This design was run with modified .lib files in place of the original ASAP7 PDK's. Gate delays, capacitances and power were changed (see the excerpt below), so these are not the results of the original ASAP7. The PDK's .lef, .gds and wire RC files are unchanged.

[src/rtl/fetch_unit.sv]
// Decoupled instruction fetch stage.
// Issues sequential fetch requests over a valid/ready channel and accepts
// in-order responses into a small prefetch queue that feeds decode.
// A redirect flushes the queue and discards every response still in flight.
// Queue entries plus in-flight requests never exceed DEPTH, so a response
// always finds a free queue slot.
module fetch_unit #(
    parameter int unsigned      WIDTH    = 32,
    parameter int unsigned      DEPTH    = 4,
    parameter logic [WIDTH-1:0] RESET_PC = '0,
    parameter int unsigned      PC_INC   = 4
) (
    input  logic                     clock,
    input  logic                     reset,
    output logic                     imem_req_valid,
    input  logic                     imem_req_ready,
    output logic [WIDTH-1:0]         imem_req_addr,
    input  logic                     imem_resp_valid,
    input  logic [WIDTH-1:0]         imem_resp_data,
    input  logic                     redirect_valid,
    input  logic [WIDTH-1:0]         redirect_pc,
    output logic                     instr_valid,
    input  logic                     instr_ready,
    output logic [WIDTH-1:0]         instr_data,
    output logic [WIDTH-1:0]         instr_pc,
    output logic [WIDTH-1:0]         instr_pc_next,
    output logic [$clog2(DEPTH):0]   queue_count,
    output logic                     err_unexpected_response
);

    localparam int unsigned      AW      = $clog2(DEPTH);
    localparam int unsigned      CW      = AW + 1;
    localparam logic [WIDTH-1:0] INC     = WIDTH'(PC_INC);
    localparam logic [CW:0]      DEPTH_C = (CW + 1)'(DEPTH);

    // Control state
    logic             r_run;
    logic [WIDTH-1:0] r_fetch_pc;
    logic [WIDTH-1:0] r_resp_pc;
    logic [CW-1:0]    r_outstanding;
    logic [CW-1:0]    r_drop;
    logic [CW-1:0]    r_count;
    logic [AW-1:0]    r_wr_ptr;
    logic [AW-1:0]    r_rd_ptr;
    logic             r_err;

    // Queue storage (data only, never reset)
    logic [WIDTH-1:0] r_q_data [DEPTH];
    logic [WIDTH-1:0] r_q_pc   [DEPTH];

    logic [CW:0]      w_credit;
    logic             w_req_fire;
    logic             w_resp_ok;
    logic             w_resp_drop;
    logic             w_push;
    logic             w_pop;

    // Credit covers both queued entries and requests whose responses are pending.
    assign w_credit       = {1'b0, r_count} + {1'b0, r_outstanding};

    // r_run holds the request channel idle until the first edge after reset.
    assign imem_req_valid = r_run && !redirect_valid && (w_credit < DEPTH_C);
    assign imem_req_addr  = r_fetch_pc;
    assign w_req_fire     = imem_req_valid && imem_req_ready;

    // A response only counts against requests accepted in earlier cycles.
    assign w_resp_ok      = imem_resp_valid && (r_outstanding != '0);
    assign w_resp_drop    = w_resp_ok && (r_drop != '0);
    assign w_push         = w_resp_ok && (r_drop == '0) && !redirect_valid;
    assign w_pop          = instr_valid && instr_ready && !redirect_valid;

    assign instr_valid             = (r_count != '0);
    assign instr_data              = r_q_data[r_rd_ptr];
    assign instr_pc                = r_q_pc[r_rd_ptr];
    assign instr_pc_next           = instr_pc + INC;
    assign queue_count             = r_count;
    assign err_unexpected_response = r_err;

    // Fetch address, response address and outstanding/drop bookkeeping.
    always_ff @(posedge clock or negedge reset) begin
        if (!reset) begin
            r_run         <= 1'b0;
            r_fetch_pc    <= RESET_PC;
            r_resp_pc     <= RESET_PC;
            r_outstanding <= '0;
            r_drop        <= '0;
            r_err         <= 1'b0;
        end else begin
            r_run         <= 1'b1;
            r_outstanding <= r_outstanding + CW'(w_req_fire) - CW'(w_resp_ok);
            if (imem_resp_valid && (r_outstanding == '0)) begin
                r_err <= 1'b1;
            end
            if (redirect_valid) begin
                r_fetch_pc <= redirect_pc;
                r_resp_pc  <= redirect_pc;
                // Everything still in flight after this cycle belongs to the old path.
                r_drop     <= r_outstanding - CW'(w_resp_ok);
            end else begin
                if (w_req_fire) begin
                    r_fetch_pc <= r_fetch_pc + INC;
                end
                if (w_push) begin
                    r_resp_pc <= r_resp_pc + INC;
                end
                if (w_resp_drop) begin
                    r_drop <= r_drop - CW'(1);
                end
            end
        end
    end

    // Queue pointers and occupancy; a redirect empties the queue.
    always_ff @(posedge clock or negedge reset) begin
        if (!reset) begin
            r_count  <= '0;
            r_wr_ptr <= '0;
            r_rd_ptr <= '0;
        end else if (redirect_valid) begin
            r_count  <= '0;
            r_wr_ptr <= '0;
            r_rd_ptr <= '0;
        end else begin
            r_count <= r_count + CW'(w_push) - CW'(w_pop);
            if (w_push) begin
                r_wr_ptr <= r_wr_ptr + AW'(1);
            end
            if (w_pop) begin
                r_rd_ptr <= r_rd_ptr + AW'(1);
            end
        end
    end

    // Registered queue write: an accepted response becomes visible next cycle.
    always_ff @(posedge clock) begin
        if (w_push) begin
            r_q_data[r_wr_ptr] <= imem_resp_data;
            r_q_pc[r_wr_ptr]   <= r_resp_pc;
        end
    end

endmodule

[config.mk]
export PLATFORM = asap7
export DESIGN_NAME = fetch_unit
export DESIGN_NICKNAME = d
export VERILOG_FILES = /design/src/rtl/fetch_unit.sv
export SDC_FILE = /design/constraint.sdc
export NUM_CORES = 1
export LEC_CHECK = 0
export BC_NLDM_LIB_FILES = /design/modified/asap7sc7p5t_AO_RVT_FF_nldm_211120.lib /design/modified/asap7sc7p5t_INVBUF_RVT_FF_nldm_220122.lib /design/modified/asap7sc7p5t_OA_RVT_FF_nldm_211120.lib /design/modified/asap7sc7p5t_SIMPLE_RVT_FF_nldm_211120.lib /design/modified/asap7sc7p5t_SEQ_RVT_FF_nldm_220123.lib
export BUFFER_PORTS_ARGS = -buffer_cell BUFx2_ASAP7_75t_R
export CAP_MARGIN = 20
export CORE_ASPECT_RATIO = 0.7
export CORE_MARGIN = 1.5
export CORE_UTILIZATION = 55
export CORNER = BC
export DETAILED_ROUTE_END_ITERATION = 16
export GPL_TIMING_DRIVEN = 0
export PLACE_DENSITY = 0.86
export SLEW_MARGIN = 5
export SYNTH_ARGS = -nofsm -noshare
export SYNTH_HDL_FRONTEND = slang
export SYNTH_SLANG_ARGS = --single-unit
[constraint.sdc]
# times in ps, capacitances in fF
create_clock -name clock -period 240 [get_ports clock]
set_input_delay 60 -clock clock [delete_from_list [all_inputs] [get_ports clock]]
set_output_delay 60 -clock clock [all_outputs]
set_load 1 [all_outputs]
[asap7_excerpts/config.mk]
# Excerpt of asap7/config.mk
# A value set with ?= is a default, which the design's own settings replace.
export DONT_USE_CELLS          = *x1p*_ASAP7* *xp*_ASAP7*
export DONT_USE_CELLS          += SDF* ICG*
export IO_PLACER_H             ?= M4
export IO_PLACER_V             ?= M5
export PLACE_DENSITY ?= 0.60
export MIN_ROUTING_LAYER       ?= M2
export MIN_CLK_ROUTING_LAYER   ?= M4
export MAX_ROUTING_LAYER       ?= M7
[asap7_excerpts/tech.lef]
# Excerpt of asap7/lef/asap7_tech_1x_201209.lef
LAYER M2
  TYPE ROUTING ;
  DIRECTION HORIZONTAL ;
  WIDTH 0.018 ;
  PITCH 0.045 0.036 ;
END M2
LAYER M3
  TYPE ROUTING ;
  DIRECTION VERTICAL ;
  PITCH 0.036 ;
  WIDTH 0.018 ;
END M3
LAYER M4
  TYPE ROUTING ;
  DIRECTION HORIZONTAL ;
  PITCH 0.048 ;
  WIDTH 0.024 ;
END M4
LAYER M5
  TYPE ROUTING ;
  DIRECTION VERTICAL ;
  PITCH 0.048 ;
  WIDTH 0.024 ;
END M5
LAYER M6
  TYPE ROUTING ;
  DIRECTION HORIZONTAL ;
  PITCH 0.064 ;
  WIDTH 0.032 ;
END M6
LAYER M7
  TYPE ROUTING ;
  DIRECTION VERTICAL ;
  PITCH 0.064 ;
  WIDTH 0.032 ;
  TYPE ROUTING ;
  DIRECTION VERTICAL ;
END M7
# Excerpt of asap7/lef/asap7sc7p5t_28_R_1x_220121a.lef
SITE asap7sc7p5t
  CLASS CORE ;
  SIZE 0.054 BY 0.270 ;
END asap7sc7p5t
[asap7_excerpts/setRC.tcl]
# Excerpt of asap7/setRC.tcl
# Resistance in kohm and capacitance in fF, per um of wire. Final timing uses extracted values instead.
set_layer_rc -layer M2 -resistance 4.62311E-02 -capacitance 1.84542E-01
set_layer_rc -layer M3 -resistance 3.63251E-02 -capacitance 1.53955E-01
set_layer_rc -layer M4 -resistance 2.03083E-02 -capacitance 1.89434E-01
set_layer_rc -layer M5 -resistance 1.93005E-02 -capacitance 1.71593E-01
set_layer_rc -layer M6 -resistance 1.18619E-02 -capacitance 1.76146E-01
set_layer_rc -layer M7 -resistance 1.25311E-02 -capacitance 1.47030E-01
set_wire_rc -signal -resistance 3.23151E-02 -capacitance 1.73323E-01
set_wire_rc -clock -resistance 5.13971E-02 -capacitance 1.44549E-01
[asap7_excerpts/modified/cells.lib]
/* Modified .lib (not the original ASAP7 values) */
/* An excerpt, not the whole library; the values are the modified ones that the flow read. It holds,
   for a selection of cell families, the type with the most total area after synthesis (run 1). It
   also covers part of the worst setup path after synthesis (run 1). Some of that path's arcs have
   their delay table, with only the index points near the path's slews and loads. Where several
   tables fit an arc's edges, the slowest sets its delay; tables that set no delay on this path are
   left out. The other tables are samples, cut to their first index points. Units and nominal
   conditions, the same in each file, are given once. Other cells, attributes and tables are
   omitted. */
/* /design/modified/asap7sc7p5t_AO_RVT_FF_nldm_211120.lib (modified) */
library (asap7sc7p5t_AO_RVT_FF_nldm_211120) {
  delay_model : table_lookup;
  capacitive_load_unit (1,ff);
  leakage_power_unit : "1pW";
  time_unit : "1ps";
  voltage_unit : "1V";
  input_threshold_pct_fall : 50;
  input_threshold_pct_rise : 50;
  nom_voltage : 0.77;
  output_threshold_pct_fall : 50;
  output_threshold_pct_rise : 50;
  slew_lower_threshold_pct_fall : 10;
  slew_lower_threshold_pct_rise : 10;
  slew_upper_threshold_pct_fall : 90;
  slew_upper_threshold_pct_rise : 90;
  lu_table_template (delay_template_7x7_x1) {
    variable_1 : input_net_transition;
    variable_2 : total_output_net_capacitance;
  }
  power_lut_template (power_template_7x7_x1) {
    variable_1 : input_transition_time;
    variable_2 : total_output_net_capacitance;
  }
  cell (AO21x1_ASAP7_75t_R) {
    area : 0.08748;
    leakage_power () {
      value : 170.591;
    }
    pin (Y) {
      direction : output;
      function : "(A1 * A2) + (B)";
      timing () {
        related_pin : "A1";
        timing_sense : positive_unate;
        timing_type : combinational;
        cell_rise (delay_template_7x7_x1) {
          index_1 ("5, 10, 20");
          index_2 ("0.72, 1.44, 2.88");
          values ( \
            "10.3366, 12.2435, 15.659", \
            "11.0726, 12.9826, 16.3936", \
            "12.2912, 14.2362, 17.6834" \
          );
        }
      }
      internal_power () {
        related_pin : "B";
        when : "(!A1 * !A2)";
        rise_power (power_template_7x7_x1) {
          index_1 ("5, 10");
          index_2 ("0.72, 1.44, 2.88");
          values ( \
            "0.115844, 0.121293, 0.12602", \
            "0.110281, 0.114766, 0.119658" \
          );
        }
      }
    }
    pin (A1) {
      direction : input;
      capacitance : 0.626208;
      rise_capacitance : 0.626208;
      fall_capacitance : 0.617713;
    }
    pin (A2) {
      direction : input;
      capacitance : 0.640515;
      rise_capacitance : 0.640515;
      fall_capacitance : 0.640341;
    }
    pin (B) {
      direction : input;
      capacitance : 0.640808;
      rise_capacitance : 0.633086;
      fall_capacitance : 0.640808;
    }
  }
}
/* /design/modified/asap7sc7p5t_INVBUF_RVT_FF_nldm_220122.lib (modified) */
library (asap7sc7p5t_INVBUF_RVT_FF_nldm_211120) {
  lu_table_template (delay_template_7x7_x1) {
    variable_1 : input_net_transition;
    variable_2 : total_output_net_capacitance;
  }
  cell (BUFx2_ASAP7_75t_R) {
    area : 0.0729;
    leakage_power () {
      value : 102.635;
    }
    pin (Y) {
      direction : output;
      function : "A";
      timing () {
        related_pin : "A";
        timing_sense : positive_unate;
        timing_type : combinational;
        cell_rise (delay_template_7x7_x1) {
          index_1 ("5, 10, 20, 40, 80");
          index_2 ("2.88, 5.76, 11.52");
          values ( \
            "9.84477, 12.5105, 17.5545", \
            "10.8432, 13.5106, 18.5537", \
            "12.6101, 15.2707, 20.3131", \
            "15.0696, 17.739, 22.8294", \
            "18.266, 20.9977, 26.0505" \
          );
        }
      }
    }
    pin (A) {
      direction : input;
      capacitance : 0.703991;
      rise_capacitance : 0.703991;
      fall_capacitance : 0.703581;
    }
  }
  cell (INVx1_ASAP7_75t_R) {
    area : 0.04374;
    leakage_power () {
      value : 59.6876;
    }
    pin (Y) {
      direction : output;
      function : "!A";
      timing () {
        related_pin : "A";
        timing_sense : negative_unate;
        timing_type : combinational;
        cell_rise (delay_template_7x7_x1) {
          index_1 ("5, 10");
          index_2 ("0.72, 1.44");
          values ( \
            "3.1918, 4.40543", \
            "4.1001, 5.43889" \
          );
        }
      }
    }
    pin (A) {
      direction : input;
      capacitance : 0.581159;
      rise_capacitance : 0.581126;
      fall_capacitance : 0.581159;
    }
  }
}
/* /design/modified/asap7sc7p5t_OA_RVT_FF_nldm_211120.lib (modified) */
library (asap7sc7p5t_OA_RVT_FF_nldm_211120) {
  lu_table_template (delay_template_7x7_x1) {
    variable_1 : input_net_transition;
    variable_2 : total_output_net_capacitance;
  }
  cell (OA211x2_ASAP7_75t_R) {
    area : 0.11664;
    leakage_power () {
      value : 199.963;
    }
    pin (Y) {
      direction : output;
      function : "(A1 * B * C) + (A2 * B * C)";
    }
    pin (A1) {
      direction : input;
      capacitance : 0.541166;
      rise_capacitance : 0.536639;
      fall_capacitance : 0.541166;
    }
    pin (A2) {
      direction : input;
      capacitance : 0.570419;
      rise_capacitance : 0.570067;
      fall_capacitance : 0.570419;
    }
    pin (B) {
      direction : input;
      capacitance : 0.437017;
      rise_capacitance : 0.437017;
      fall_capacitance : 0.430291;
    }
    pin (C) {
      direction : input;
      capacitance : 0.447261;
      rise_capacitance : 0.447261;
      fall_capacitance : 0.439142;
    }
  }
  cell (OA222x2_ASAP7_75t_R) {
    area : 0.17496;
    pin (Y) {
      direction : output;
      function : "(A1 * B1 * C1) + (A1 * B1 * C2) + (A1 * B2 * C1) + (A1 * B2 * C2) + (A2 * B1 * C1) + (A2 * B1 * C2) + (A2 * B2 * C1) + (A2 * B2 * C2)";
      timing () {
        related_pin : "C2";
        timing_sense : positive_unate;
        timing_type : combinational;
        when : "(!A1 * A2 * !B1 * B2 * !C1)";
        cell_rise (delay_template_7x7_x1) {
          index_1 ("5, 10");
          index_2 ("1.44, 2.88");
          values ( \
            "13.1095, 14.6559", \
            "13.5152, 15.0585" \
          );
        }
      }
    }
    pin (A1) {
      direction : input;
      capacitance : 0.652848;
      rise_capacitance : 0.652653;
      fall_capacitance : 0.652848;
    }
    pin (A2) {
      direction : input;
      capacitance : 0.609361;
      rise_capacitance : 0.601483;
      fall_capacitance : 0.609361;
    }
    pin (B1) {
      direction : input;
      capacitance : 0.608128;
      rise_capacitance : 0.608128;
      fall_capacitance : 0.601265;
    }
    pin (B2) {
      direction : input;
      capacitance : 0.56258;
      rise_capacitance : 0.561227;
      fall_capacitance : 0.56258;
    }
    pin (C1) {
      direction : input;
      capacitance : 0.611638;
      rise_capacitance : 0.611638;
      fall_capacitance : 0.604465;
    }
    pin (C2) {
      direction : input;
      capacitance : 0.578249;
      rise_capacitance : 0.577228;
      fall_capacitance : 0.578249;
    }
  }
}
/* /design/modified/asap7sc7p5t_SIMPLE_RVT_FF_nldm_211120.lib (modified) */
library (asap7sc7p5t_SIMPLE_RVT_FF_nldm_250407) {
  lu_table_template (delay_template_7x7) {
    variable_1 : input_net_transition;
    variable_2 : total_output_net_capacitance;
  }
  power_lut_template (power_template_7x7) {
    variable_1 : input_transition_time;
    variable_2 : total_output_net_capacitance;
  }
  cell (AND2x2_ASAP7_75t_R) {
    area : 0.08748;
    cell_leakage_power : 127.031;
    leakage_power () {
      value : 127.031;
    }
    pin (Y) {
      direction : output;
      function : "(A * B)";
    }
    pin (A) {
      direction : input;
      capacitance : 0.497664;
      rise_capacitance : 0.497664;
      fall_capacitance : 0.487728;
    }
    pin (B) {
      direction : input;
      capacitance : 0.50777;
      rise_capacitance : 0.507002;
      fall_capacitance : 0.50777;
    }
  }
  cell (AND3x1_ASAP7_75t_R) {
    area : 0.08748;
    pin (Y) {
      direction : output;
      function : "(A * B * C)";
      timing () {
        related_pin : "C";
        timing_sense : positive_unate;
        timing_type : combinational;
        cell_rise (delay_template_7x7) {
          index_1 ("5, 10, 20");
          index_2 ("0.72, 1.44, 2.88");
          values ( \
            "8.73854, 10.0671, 12.3377", \
            "9.08004, 10.4062, 12.678", \
            "9.69133, 11.0219, 13.2999" \
          );
        }
      }
    }
    pin (A) {
      direction : input;
      capacitance : 0.574923;
      rise_capacitance : 0.574131;
      fall_capacitance : 0.574923;
    }
    pin (B) {
      direction : input;
      capacitance : 0.538953;
      rise_capacitance : 0.538953;
      fall_capacitance : 0.529123;
    }
    pin (C) {
      direction : input;
      capacitance : 0.567967;
      rise_capacitance : 0.567967;
      fall_capacitance : 0.557461;
    }
  }
  cell (FAx1_ASAP7_75t_R) {
    area : 0.20412;
    cell_leakage_power : 138.159;
    leakage_power () {
      value : 138.159;
    }
    pin (CON) {
      direction : output;
      function : "(!A * !B) + (!A * !CI) + (!B * !CI)";
      timing () {
        related_pin : "A";
        timing_sense : negative_unate;
        timing_type : combinational;
        cell_rise (delay_template_7x7) {
          index_1 ("5, 10, 20");
          index_2 ("0.72, 1.44, 2.88");
          values ( \
            "7.58489, 9.62604, 13.6635", \
            "8.31622, 10.3642, 14.4136", \
            "9.65401, 11.7019, 15.7615" \
          );
        }
      }
    }
    pin (SN) {
      direction : output;
      function : "(A * B * !CI) + (A * !B * CI) + (!A * B * CI) + (!A * !B * !CI)";
    }
    pin (A) {
      direction : input;
      capacitance : 1.94112;
      rise_capacitance : 1.94112;
      fall_capacitance : 1.93933;
    }
    pin (B) {
      direction : input;
      capacitance : 2.12988;
      rise_capacitance : 2.12677;
      fall_capacitance : 2.12988;
    }
    pin (CI) {
      direction : input;
      capacitance : 1.56873;
      rise_capacitance : 1.56659;
      fall_capacitance : 1.56873;
    }
  }
  cell (NAND2x1_ASAP7_75t_R) {
    area : 0.08748;
    cell_leakage_power : 71.5623;
    leakage_power () {
      value : 71.5623;
    }
    pin (Y) {
      direction : output;
      function : "(!A) + (!B)";
      timing () {
        related_pin : "A";
        timing_sense : negative_unate;
        timing_type : combinational;
        cell_rise (delay_template_7x7) {
          index_1 ("5, 10, 20");
          index_2 ("0.72, 1.44");
          values ( \
            "4.49787, 5.65918", \
            "5.44851, 6.61676", \
            "7.13069, 8.52072" \
          );
        }
      }
      internal_power () {
        related_pin : "B";
        rise_power (power_template_7x7) {
          index_1 ("5, 10");
          index_2 ("0.72, 1.44");
          values ( \
            "0.202014, 0.220866", \
            "0.184248, 0.200605" \
          );
        }
      }
    }
    pin (A) {
      direction : input;
      capacitance : 0.949502;
      rise_capacitance : 0.949502;
      fall_capacitance : 0.919873;
    }
    pin (B) {
      direction : input;
      capacitance : 0.950884;
      rise_capacitance : 0.949467;
      fall_capacitance : 0.950884;
    }
  }
  cell (NOR2x1_ASAP7_75t_R) {
    area : 0.08748;
    cell_leakage_power : 71.103;
    leakage_power () {
      value : 71.103;
    }
    pin (Y) {
      direction : output;
      function : "(!A * !B)";
      timing () {
        related_pin : "A";
        timing_sense : negative_unate;
        timing_type : combinational;
        cell_rise (delay_template_7x7) {
          index_1 ("5, 10, 20");
          index_2 ("0.72, 1.44, 2.88");
          values ( \
            "4.59917, 5.87965, 8.38411", \
            "5.42528, 6.74663, 9.26362", \
            "6.48957, 8.06499, 10.8618" \
          );
        }
      }
    }
    pin (A) {
      direction : input;
      capacitance : 1.11123;
      rise_capacitance : 1.07381;
      fall_capacitance : 1.11123;
    }
    pin (B) {
      direction : input;
      capacitance : 1.12627;
      rise_capacitance : 1.12627;
      fall_capacitance : 1.12427;
    }
  }
  cell (OR2x2_ASAP7_75t_R) {
    area : 0.08748;
    cell_leakage_power : 123.887;
    leakage_power () {
      value : 123.887;
    }
    pin (Y) {
      direction : output;
      function : "(A) + (B)";
      timing () {
        related_pin : "A";
        timing_sense : positive_unate;
        timing_type : combinational;
        cell_rise (delay_template_7x7) {
          index_1 ("5, 10, 20");
          index_2 ("1.44, 2.88");
          values ( \
            "9.85575, 11.4809", \
            "10.9326, 12.5536", \
            "12.9623, 14.5831" \
          );
        }
      }
    }
    pin (A) {
      direction : input;
      capacitance : 0.62579;
      rise_capacitance : 0.612047;
      fall_capacitance : 0.62579;
    }
    pin (B) {
      direction : input;
      capacitance : 0.623526;
      rise_capacitance : 0.623526;
      fall_capacitance : 0.622903;
    }
  }
  cell (TIEHIx1_ASAP7_75t_R) {
    area : 0.04374;
    cell_leakage_power : 1.40105;
    leakage_power () {
      value : 1.40105;
    }
    pin (H) {
      direction : output;
      function : "1";
    }
  }
  cell (XOR2x2_ASAP7_75t_R) {
    area : 0.16038;
    cell_leakage_power : 211.345;
    leakage_power () {
      value : 211.345;
    }
    pin (Y) {
      direction : output;
      function : "(A * !B) + (!A * B)";
      timing () {
        related_pin : "B";
        timing_sense : non_unate;
        timing_type : combinational;
        cell_rise (delay_template_7x7) {
          index_1 ("5, 10, 20");
          index_2 ("1.44, 2.88, 5.76");
          values ( \
            "12.1157, 13.451, 15.736", \
            "12.95, 14.2891, 16.5683", \
            "14.4597, 15.7976, 18.078" \
          );
        }
      }
    }
    pin (A) {
      direction : input;
      capacitance : 0.85641;
      rise_capacitance : 0.790098;
      fall_capacitance : 0.85641;
    }
    pin (B) {
      direction : input;
      capacitance : 0.930296;
      rise_capacitance : 0.930296;
      fall_capacitance : 0.924672;
    }
  }
}
/* /design/modified/asap7sc7p5t_SEQ_RVT_FF_nldm_220123.lib (modified) */
library (asap7sc7p5t_SEQ_RVT_FF_nldm_220123) {
  lu_table_template (delay_template_7x7) {
    variable_1 : input_net_transition;
    variable_2 : total_output_net_capacitance;
  }
  power_lut_template (passive_power_template_7x1) {
    variable_1 : input_transition_time;
  }
  cell (DFFASRHQNx1_ASAP7_75t_R) {
    area : 0.37908;
    pin (QN) {
      direction : output;
      function : "IQN";
      timing () {
        related_pin : "CLK";
        timing_sense : non_unate;
        timing_type : rising_edge;
        cell_rise (delay_template_7x7) {
          index_1 ("5, 10");
          index_2 ("2.88, 5.76");
          values ( \
            "33.3399, 40.308", \
            "34.44, 41.4068" \
          );
        }
      }
    }
    pin (CLK) {
      direction : input;
      capacitance : 0.407553;
      rise_capacitance : 0.407553;
      fall_capacitance : 0.407396;
    }
    pin (D) {
      direction : input;
      capacitance : 0.504977;
      rise_capacitance : 0.504977;
      fall_capacitance : 0.502614;
    }
    pin (RESETN) {
      direction : input;
      capacitance : 0.650356;
      rise_capacitance : 0.650356;
      fall_capacitance : 0.648245;
    }
    pin (SETN) {
      direction : input;
      capacitance : 0.943213;
      rise_capacitance : 0.941309;
      fall_capacitance : 0.943213;
    }
    ff (IQN,IQNN) {
      clear : "!SETN";
      clocked_on : "CLK";
      next_state : "!D";
      preset : "!RESETN";
    }
  }
  cell (DFFHQNx1_ASAP7_75t_R) {
    area : 0.2916;
    leakage_power () {
      value : 238.103;
    }
    pin (QN) {
      direction : output;
      function : "IQN";
    }
    pin (CLK) {
      direction : input;
      capacitance : 0.422828;
      rise_capacitance : 0.419134;
      fall_capacitance : 0.422828;
      internal_power () {
        when : "(!D * !QN)";
        fall_power (passive_power_template_7x1) {
          index_1 ("5, 10");
          values ( \
            "0.532855, 0.528554" \
          );
        }
      }
    }
    pin (D) {
      direction : input;
      capacitance : 0.503293;
      rise_capacitance : 0.503293;
      fall_capacitance : 0.501597;
    }
    ff (IQN,IQNN) {
      clocked_on : "CLK";
      next_state : "!D";
    }
  }
}
The following results are with the modified .lib, not the original.
=== Cells and area after synthesis (run 1), for the excerpt's cell types ===
{| class="wikitable"
|+ Instances and area
! cell type !! number !! area (µm²)
|-
| DFFHQNx1 || 256 || 74.650
|-
| DFFASRHQNx1 || 77 || 29.189
|-
| AO21x1 || 266 || 23.270
|-
| NAND2x1 || 167 || 14.609
|-
| AND2x2 || 160 || 13.997
|-
| NOR2x1 || 125 || 10.935
|-
| BUFx2 || 140 || 10.206
|-
| OA211x2 || 86 || 10.031
|-
| INVx1 || 177 || 7.742
|-
| XOR2x2 || 29 || 4.651
|-
| OR2x2 || 47 || 4.112
|-
| AND3x1 || 30 || 2.624
|-
| OA222x2 || 5 || 0.875
|-
| FAx1 || 2 || 0.408
|-
| TIEHIx1 || 1 || 0.044
|-
| types not in the excerpt (24) || 302 || 34.686
|-
| total || 1,870 || 242.028
|}

=== Slew, load and delay along the worst setup path after synthesis (run 1) ===
Ideal clock, no wire load.

* Path type: reg-to-output
* Clock arrival at the launching flip-flop: 0.0 ps

{| class="wikitable"
|+ Arc by arc
! cell type !! arc !! edge in and out !! input transition (ps) !! load (fF) !! cell delay (ps)
|-
| DFFASRHQNx1 || CLK -> QN || rise -> rise || 0.0 || 2.97 || 32.5
|-
| BUFx2 || A -> Y || rise -> rise || 20.1 || 7.39 || 16.7
|-
| BUFx2 || A -> Y || rise -> rise || 16.2 || 8.09 || 16.6
|-
| BUFx2 || A -> Y || rise -> rise || 17.5 || 7.51 || 16.4
|-
| OA211x2 || A1 -> Y || rise -> rise || 16.4 || 1.82 || 11.6
|-
| OA222x2 || C2 -> Y || rise -> rise || 5.7 || 1.00 || 12.7
|-
| AND5x1 || D -> Y || rise -> rise || 4.9 || 0.54 || 14.5
|-
| AND4x1 || B -> Y || rise -> rise || 5.8 || 4.28 || 16.5
|-
| AND3x1 || C -> Y || rise -> rise || 15.8 || 2.00 || 11.7
|-
| XOR2x2 || B -> Y || rise -> rise || 8.4 || 1.00 || 12.3
|}

* Arrival: 161.4 ps
* Data required time: 180.0 ps
* Path slack: 18.6 ps

The following results are with the modified .lib, not the original.
==> flow_summary.ini, run 1 <==
[status]
status = finished with violations
violations = setup timing

[floorplan]
pin_count = 204
die_w_um = 28.1
num_rows = 64
start_util_pct = 55.9
die_y_um = 20.6
die-area_um2 = 577
core_area_um2 = 433

[clock_network]
numCtsBuffers = 15
cts_tree = built
htreeDepth = 1
ctsRootBufferMaster = BUFx8
worstSkewPairLatency_ps = 44
clock_path_buffers = 3
cts_num_sinks = 333
cts.clk_slew.worst_paths_ps = 13
cts_hold_buf = 0

[power_and_ir_drop]
p_leak_nw = 288
worst_ir_drop_vdd_mv = 8.14
p_total_mw = 7.75
p_per_area_nw_per_um2 = 27500

[sta]
min_period_over_period_pct = 112
final_hold_viol_count = 0
fmax_mhz = 3720
rsz0062_at_grt = true
drv_slew = 0
worstMarginPinSlew_ps = 178
hold_ws_ps = 22.5
fin_crit_ps = 269
setup_ws_ps = -28.8
setup_viol = 59
relSlewSlack_pct = 44.3
fin_worst_skew_ps = 5.05

[worst_setup_path]
cp.required_ps = 180
crit_type = register to primary output
critPathMaxFanout = 7
worst-r2r-setup-slack_ps = 35
arrival_ps = 209
endpoint_kind = primary output
r2r_start = r_resp_pc[5]
start_kind = register
reg2reg_depth = 7
worstReg2RegEnd = r_resp_pc[29]

[route]
post_drt_via_cell_ratio = 7.82
drc_errors = 0
wl_per_cell_um = 2.57
drt_iter0_drc = 485
routed_wirelength_um = 6020
drt-pass1-iter-count = 4
route.vias.total = 18294
ant_nets = 0

[synth]
syn-cell-area_um2 = 242
yosysSeqAreaShare_pct = 42.9
synth_ff_type = DFFHQNx1
async_reset_ff_share_pct = 23.1
yosysWarnings = 1
postSynthCellCount = 1870
ys_types = 39
postSynthAreaPerCell_um2 = 0.129
ys_ff_latch = 333

[finish]
syn_to_final_growth_pct = 16.3
finalNonFillerCells = 2339
nFillCells = 2032
layout-drive-gt1-share_pct = 40.4
insertedDiodeCount = 0
layout.nets = 2275
postLayoutCoreUtil_pct = 65.0

[worst_hold_path]
hold_end = r_resp_pc[24]
hp-start = redirect_pc[24]
min_path_cells = 3
min_path_type = input port to register

[grt]
grtUsageTotal_pct = 11.8
grt_overflow = 0
grt_pass1_wl_um = 8940
grt_pass1_vias = 16478
grt_max_degree = 78

[place]
placed_cells = 2278
place_ws_ps = -12.6
gp_congestion = 0.587
portBuffers = 203
hpwlAfterDp_um = 4400

[flow_run]
maxCapViolCount = 0
[kinds of logic (layout without fill, tap and decap cells)]
family	after synthesis	count (layout)	share of synthesized area, %
and+or+nand+nor	600	600	22.0
xor gates and xnor gates	56	56	3.72
DFF	333	333	42.9
buffers and inverters	318	582	7.48
AOI/OAI and AO/OA	559	559	23.6
other	1	78	0.0181
adders and majority gates	3	3	0.223
[layer usage]
layer  up-vias  global-route usage, %  routed length, um
M7           -                      0                  0
M6           0                      0                  0
M5           0                   1.67                148
M4         187                   2.88                872
M3        1546                   23.3               2830
M2        9830                   29.7               2170
M1        6731                      -                  -
[stage by stage]
step | area (um^2) | TNS [ps]
3_3_place_gp | 264 | -177
6_report | 281 | -1134
4_1_cts | 275 | -826
3_5_place_dp | 264 | -183
2_1_floorplan | 245 | 0
5_1_grt | 281 | -1478
[cell type report]
class                      instances  area, um^2  share of cell area [%]
buffer                           136        13.0                    4.62
clock buffer                      16        4.49                    1.60
clock inverter                     9        1.33                   0.471
inverter                         177        7.77                    2.76
multi-input combinational       1218         123                    43.7
sequential                       333         104                    36.9
tap                              128        3.73                    1.33
tie                               78        3.41                    1.21
timing repair buffer             244        20.9                    7.42
[synthesized netlist by cell type, types with 2 or more instances]
cell type    count  share of area, %
AO21x1         266               9.6
FAx1             2              0.17
AO221x1          2              0.12
OR2x2           47               1.7
OA22x2           7              0.42
XNOR2x2         26               1.7
DFFHQNx1       256                31
AO32x1          15              0.72
AO21x2           4              0.17
OR5x1            6              0.29
OR3x1           37               1.3
OA211x2         86               4.1
XOR2x2          29               1.9
BUFx2          140               4.2
OAI21x1         25               1.2
DFFASRHQNx1     77                12
OR4x1           15              0.63
NOR2x1         125               4.5
AOI21x1         71               3.4
OA222x2          5              0.36
AND2x2         160               5.8
OR4x2            2             0.096
AND5x1           4              0.19
OA21x2          72               3.0
AND3x1          30               1.1
INVx1          177               3.2
AOI211x1         2              0.14
NAND2x1        167               6.0
AND4x1           5              0.21
[worst max-delay path, stage by stage, from the launching register on]
cell and delay (ps):
DFFASRHQNx1 37, BUFx3 13, BUFx6f 11, BUFx4f 11, NAND2x1 5, OA211x2 10
OA222x2 17, AND5x2 17, AND3x2 12, AND2x2 8, XOR2x2 11, BUFx2 8
[power breakdown]
group | leakage (nW) | internal, mW | total [mW] | switching (mW)
Clock | 6.67 | 0.506 | 1.18 | 0.673
Sequential | 72.9 | 2.04 | 2.40 | 0.361
Combinational | 208 | 2.23 | 4.17 | 1.94
[how the worst max path moves through the flow]
stage                      startpoint           endpoint  slack (ps)
after detailed placement  r_rd_ptr[0]  instr_pc_next[29]         -13
after global placement    r_rd_ptr[0]  instr_pc_next[29]         -12
after global routing      r_rd_ptr[0]  instr_pc_next[30]         -36
after floorplan           r_rd_ptr[0]  instr_pc_next[31]          19
final                     r_rd_ptr[0]  instr_pc_next[25]         -29
after CTS                 r_rd_ptr[0]  instr_pc_next[30]         -28
[cell usage in the layout, fill, tap and decap left out, types with 9 or more instances in the layout]
master       Yosys  layout
BUFx12f          0      18
DFFHQNx1       256     256
AOI21x1         71      71
AND3x1          30      21
AO21x1         266     261
NOR2x2           0      17
AND2x2         160     159
BUFx2          140     264
DFFASRHQNx1     77      77
NOR2x1         125     108
AO32x1          15      15
NAND2x2          0      10
BUFx3            0      73
XNOR2x2         26      26
BUFx6f           1      21
OR3x1           37      37
TIEHIx1          1      78
OA21x2          72      72
OR4x1           15      15
INVx1          177     176
OA211x2         86      86
OR2x2           47      47
OAI21x1         25      25
BUFx16f          0      12
NAND2x1        167     157
XOR2x2          29      29
AO21x2           4       9
[flip-flops by register name, indices dropped and copies added (netlist names), 2 cells and up]
name,cells
r_q_data,128
r_q_pc,128
imem_req_addr,31
r_resp_pc,31
queue_count,3
r_drop,3
r_outstanding,3
r_rd_ptr,2
r_wr_ptr,2
[repair_timing]
action	4_1_cts	5_1_grt
setup endpoints to repair	73	64
gates cloned	4	8
pin swaps	20	22
resized for setup	112	118
setup buffers	14	16
(Power assumes the default switching activity.)
==> run 2, diff against run 1 <==
--- a/config.mk
+++ b/config.mk
@@ -12,6 +12,7 @@
 export CORE_MARGIN = 1.5
 export CORE_UTILIZATION = 55
 export CORNER = BC
+export CTS_BUF_LIST = BUFx16f_ASAP7_75t_R
 export DETAILED_ROUTE_END_ITERATION = 16
 export GPL_TIMING_DRIVEN = 0
 export PLACE_DENSITY = 0.86
The following results are with the modified .lib, not the original.
==> flow_summary.ini, run 2 (synthesis gave the netlist of run 1 again) <==
[clock_network]
clock_path_buffers = 3
ctsRootBufferMaster = BUFx16f
numCtsBuffers = 15
worstSkewPairLatency_ps = 40
cts_tree = built
cts_num_sinks = 333
cts_hold_buf = 0
htreeDepth = 1
cts.clk_slew.worst_paths_ps = 11

[grt]
grt_max_degree = 78
grtUsageTotal_pct = 11.8
grt_pass1_wl_um = 8940
grt_overflow = 0
grt_pass1_vias = 16463

[power_and_ir_drop]
worst_ir_drop_vdd_mv = 8.51
p_leak_nw = 286
p_per_area_nw_per_um2 = 27700

[route]
ant_nets = 0
drt_iter0_drc = 427
drc_errors = 0
routed_wirelength_um = 5980
wl_per_cell_um = 2.55
post_drt_via_cell_ratio = 7.86
route.vias.total = 18400
drt-pass1-iter-count = 4

[worst_hold_path]
hold_end = r_q_pc[1][26]
min_path_type = register to register
hp-start = r_q_pc[1][26]
min_path_cells = 1

[worst_setup_path]
arrival_ps = 204
worst-r2r-setup-slack_ps = 34
start_kind = register
crit_type = register to primary output
endpoint_kind = primary output
critPathMaxFanout = 7
cp.required_ps = 180
r2r_start = r_resp_pc[3]
worstReg2RegEnd = r_resp_pc[29]
reg2reg_depth = 7

[floorplan]
num_rows = 64
core_area_um2 = 433
die-area_um2 = 577
pin_count = 204
start_util_pct = 55.9
die_y_um = 20.6
die_w_um = 28.1

[finish]
seq_area_um2 = 104
insertedDiodeCount = 0
nFillCells = 2036
syn_to_final_growth_pct = 15.9
postLayoutCoreUtil_pct = 64.8
mostFrequentLayoutCells = 262 x AO21x1, 261 x BUFx2, 256 x DFFHQNx1
layout-drive-gt1-share_pct = 39.6
multi_input_area_um2 = 122
fin_area_um2 = 281
layout.nets = 2277
largestRegisters = r_q_data (128), r_q_pc (128)
final_common_cell = AO21x1

[sta]
setup_viol = 58
fmax_mhz = 3790
setup_ws_ps = -23.8
relSlewSlack_pct = 39.2
hold_ws_ps = 26.1
fin_worst_skew_ps = 4.40
min_period_over_period_pct = 110
rsz0062_at_grt = true
final_hold_viol_count = 0
drv_slew = 0
worstMarginPinSlew_ps = 194
tns_ps = -811
fin_crit_ps = 264

[status]
status = finished with violations
violations = setup timing

[place]
gp_congestion = 0.587
portBuffers = 203
hpwlAfterDp_um = 4400
placed_area_um2 = 264

[flow_run]
maxCapViolCount = 0
==> run 2: cell count changes in the layout (fill, tap and decap cells not counted), moves of 2 or more <==
cell | previous run | this run
NOR2x1 | 108 | 124
NOR2x2 | 17 | 1
BUFx3 | 73 | 78
BUFx12f | 18 | 15
BUFx16f | 12 | 15
BUFx2 | 264 | 261
BUFx8 | 3 | 0
BUFx6f | 21 | 23
==> run 2: per-stage QoR <==
step | total power, mW | instances | setup slack [ps]
finish | 7.76 | 2341 | -23.8
global route | 8.01 | 2341 | -31.1
CTS | 7.43 | 2318 | -23.8
detailed placement | 5.98 | 2278 | -12.6
global placement | 5.93 | 2278 | -12.0
floorplan | 4.90 | 1947 | 18.6
==> run 2: power by group <==
group	leakage, nW	switching, mW	total, mW	internal [mW]
Clock	7.24	0.684	1.24	0.553
Sequential	72.9	0.349	2.39	2.04
Combinational	206	1.92	4.13	2.22
==> run 2: worst max-delay path, stage by stage, from the launching register on <==
cell and delay, ps:
DFFASRHQNx1 37, BUFx3 13, BUFx6f 11, BUFx12f 10, NAND2x2 4, OA211x2 11, OA222x2 12, AND5x1 15
AND4x2 15, BUFx3 9, AOI21x1 6, NOR2x1 8, BUFx3 8
==> run 2: worst max-delay path by stage <==
stage                             end  slack, ps   startpoint  cells after the start
finish              instr_pc_next[30]        -24  r_rd_ptr[0]                     12
global route        instr_pc_next[30]        -31  r_rd_ptr[0]                     12
CTS                 instr_pc_next[30]        -24  r_rd_ptr[0]                     12
detailed placement  instr_pc_next[29]        -13  r_rd_ptr[0]                     10
global placement    instr_pc_next[29]        -12  r_rd_ptr[0]                     10
floorplan           instr_pc_next[31]         19  r_rd_ptr[0]                      9
==> run 2: timing repair <==
item,in CTS,in global routing
endpoints found under the setup margin,69,62
setup buffers,13,20
gates cloned,4,7
pin swaps,20,20
resized for setup,110,105
==> run 2: final cells by class <==
class	instances	area share, %
multi-input cells	1218	43.4
flip-flops and latches	333	37.0
repair buffers	246	7.48
plain buffers	136	4.54
inverters	177	2.77
clock buffers	15	1.72
well taps	128	1.33
tie cells	78	1.22
clock inverters	10	0.494
==> run 2: metal layers <==
| metal | routed length (um) | part of all wire (%) | global-route usage (%) | vias to the layer above |
|---|---|---|---|---|
| M7 | 0 | 0 | 0 | - |
| M6 | 0 | 0 | 0 | 0 |
| M5 | 145 | 2.4 | 1.63 | 0 |
| M4 | 894 | 15 | 2.91 | 163 |
| M3 | 2790 | 47 | 23.3 | 1584 |
| M2 | 2150 | 36 | 29.6 | 9918 |
| M1 | - | - | - | 6735 |
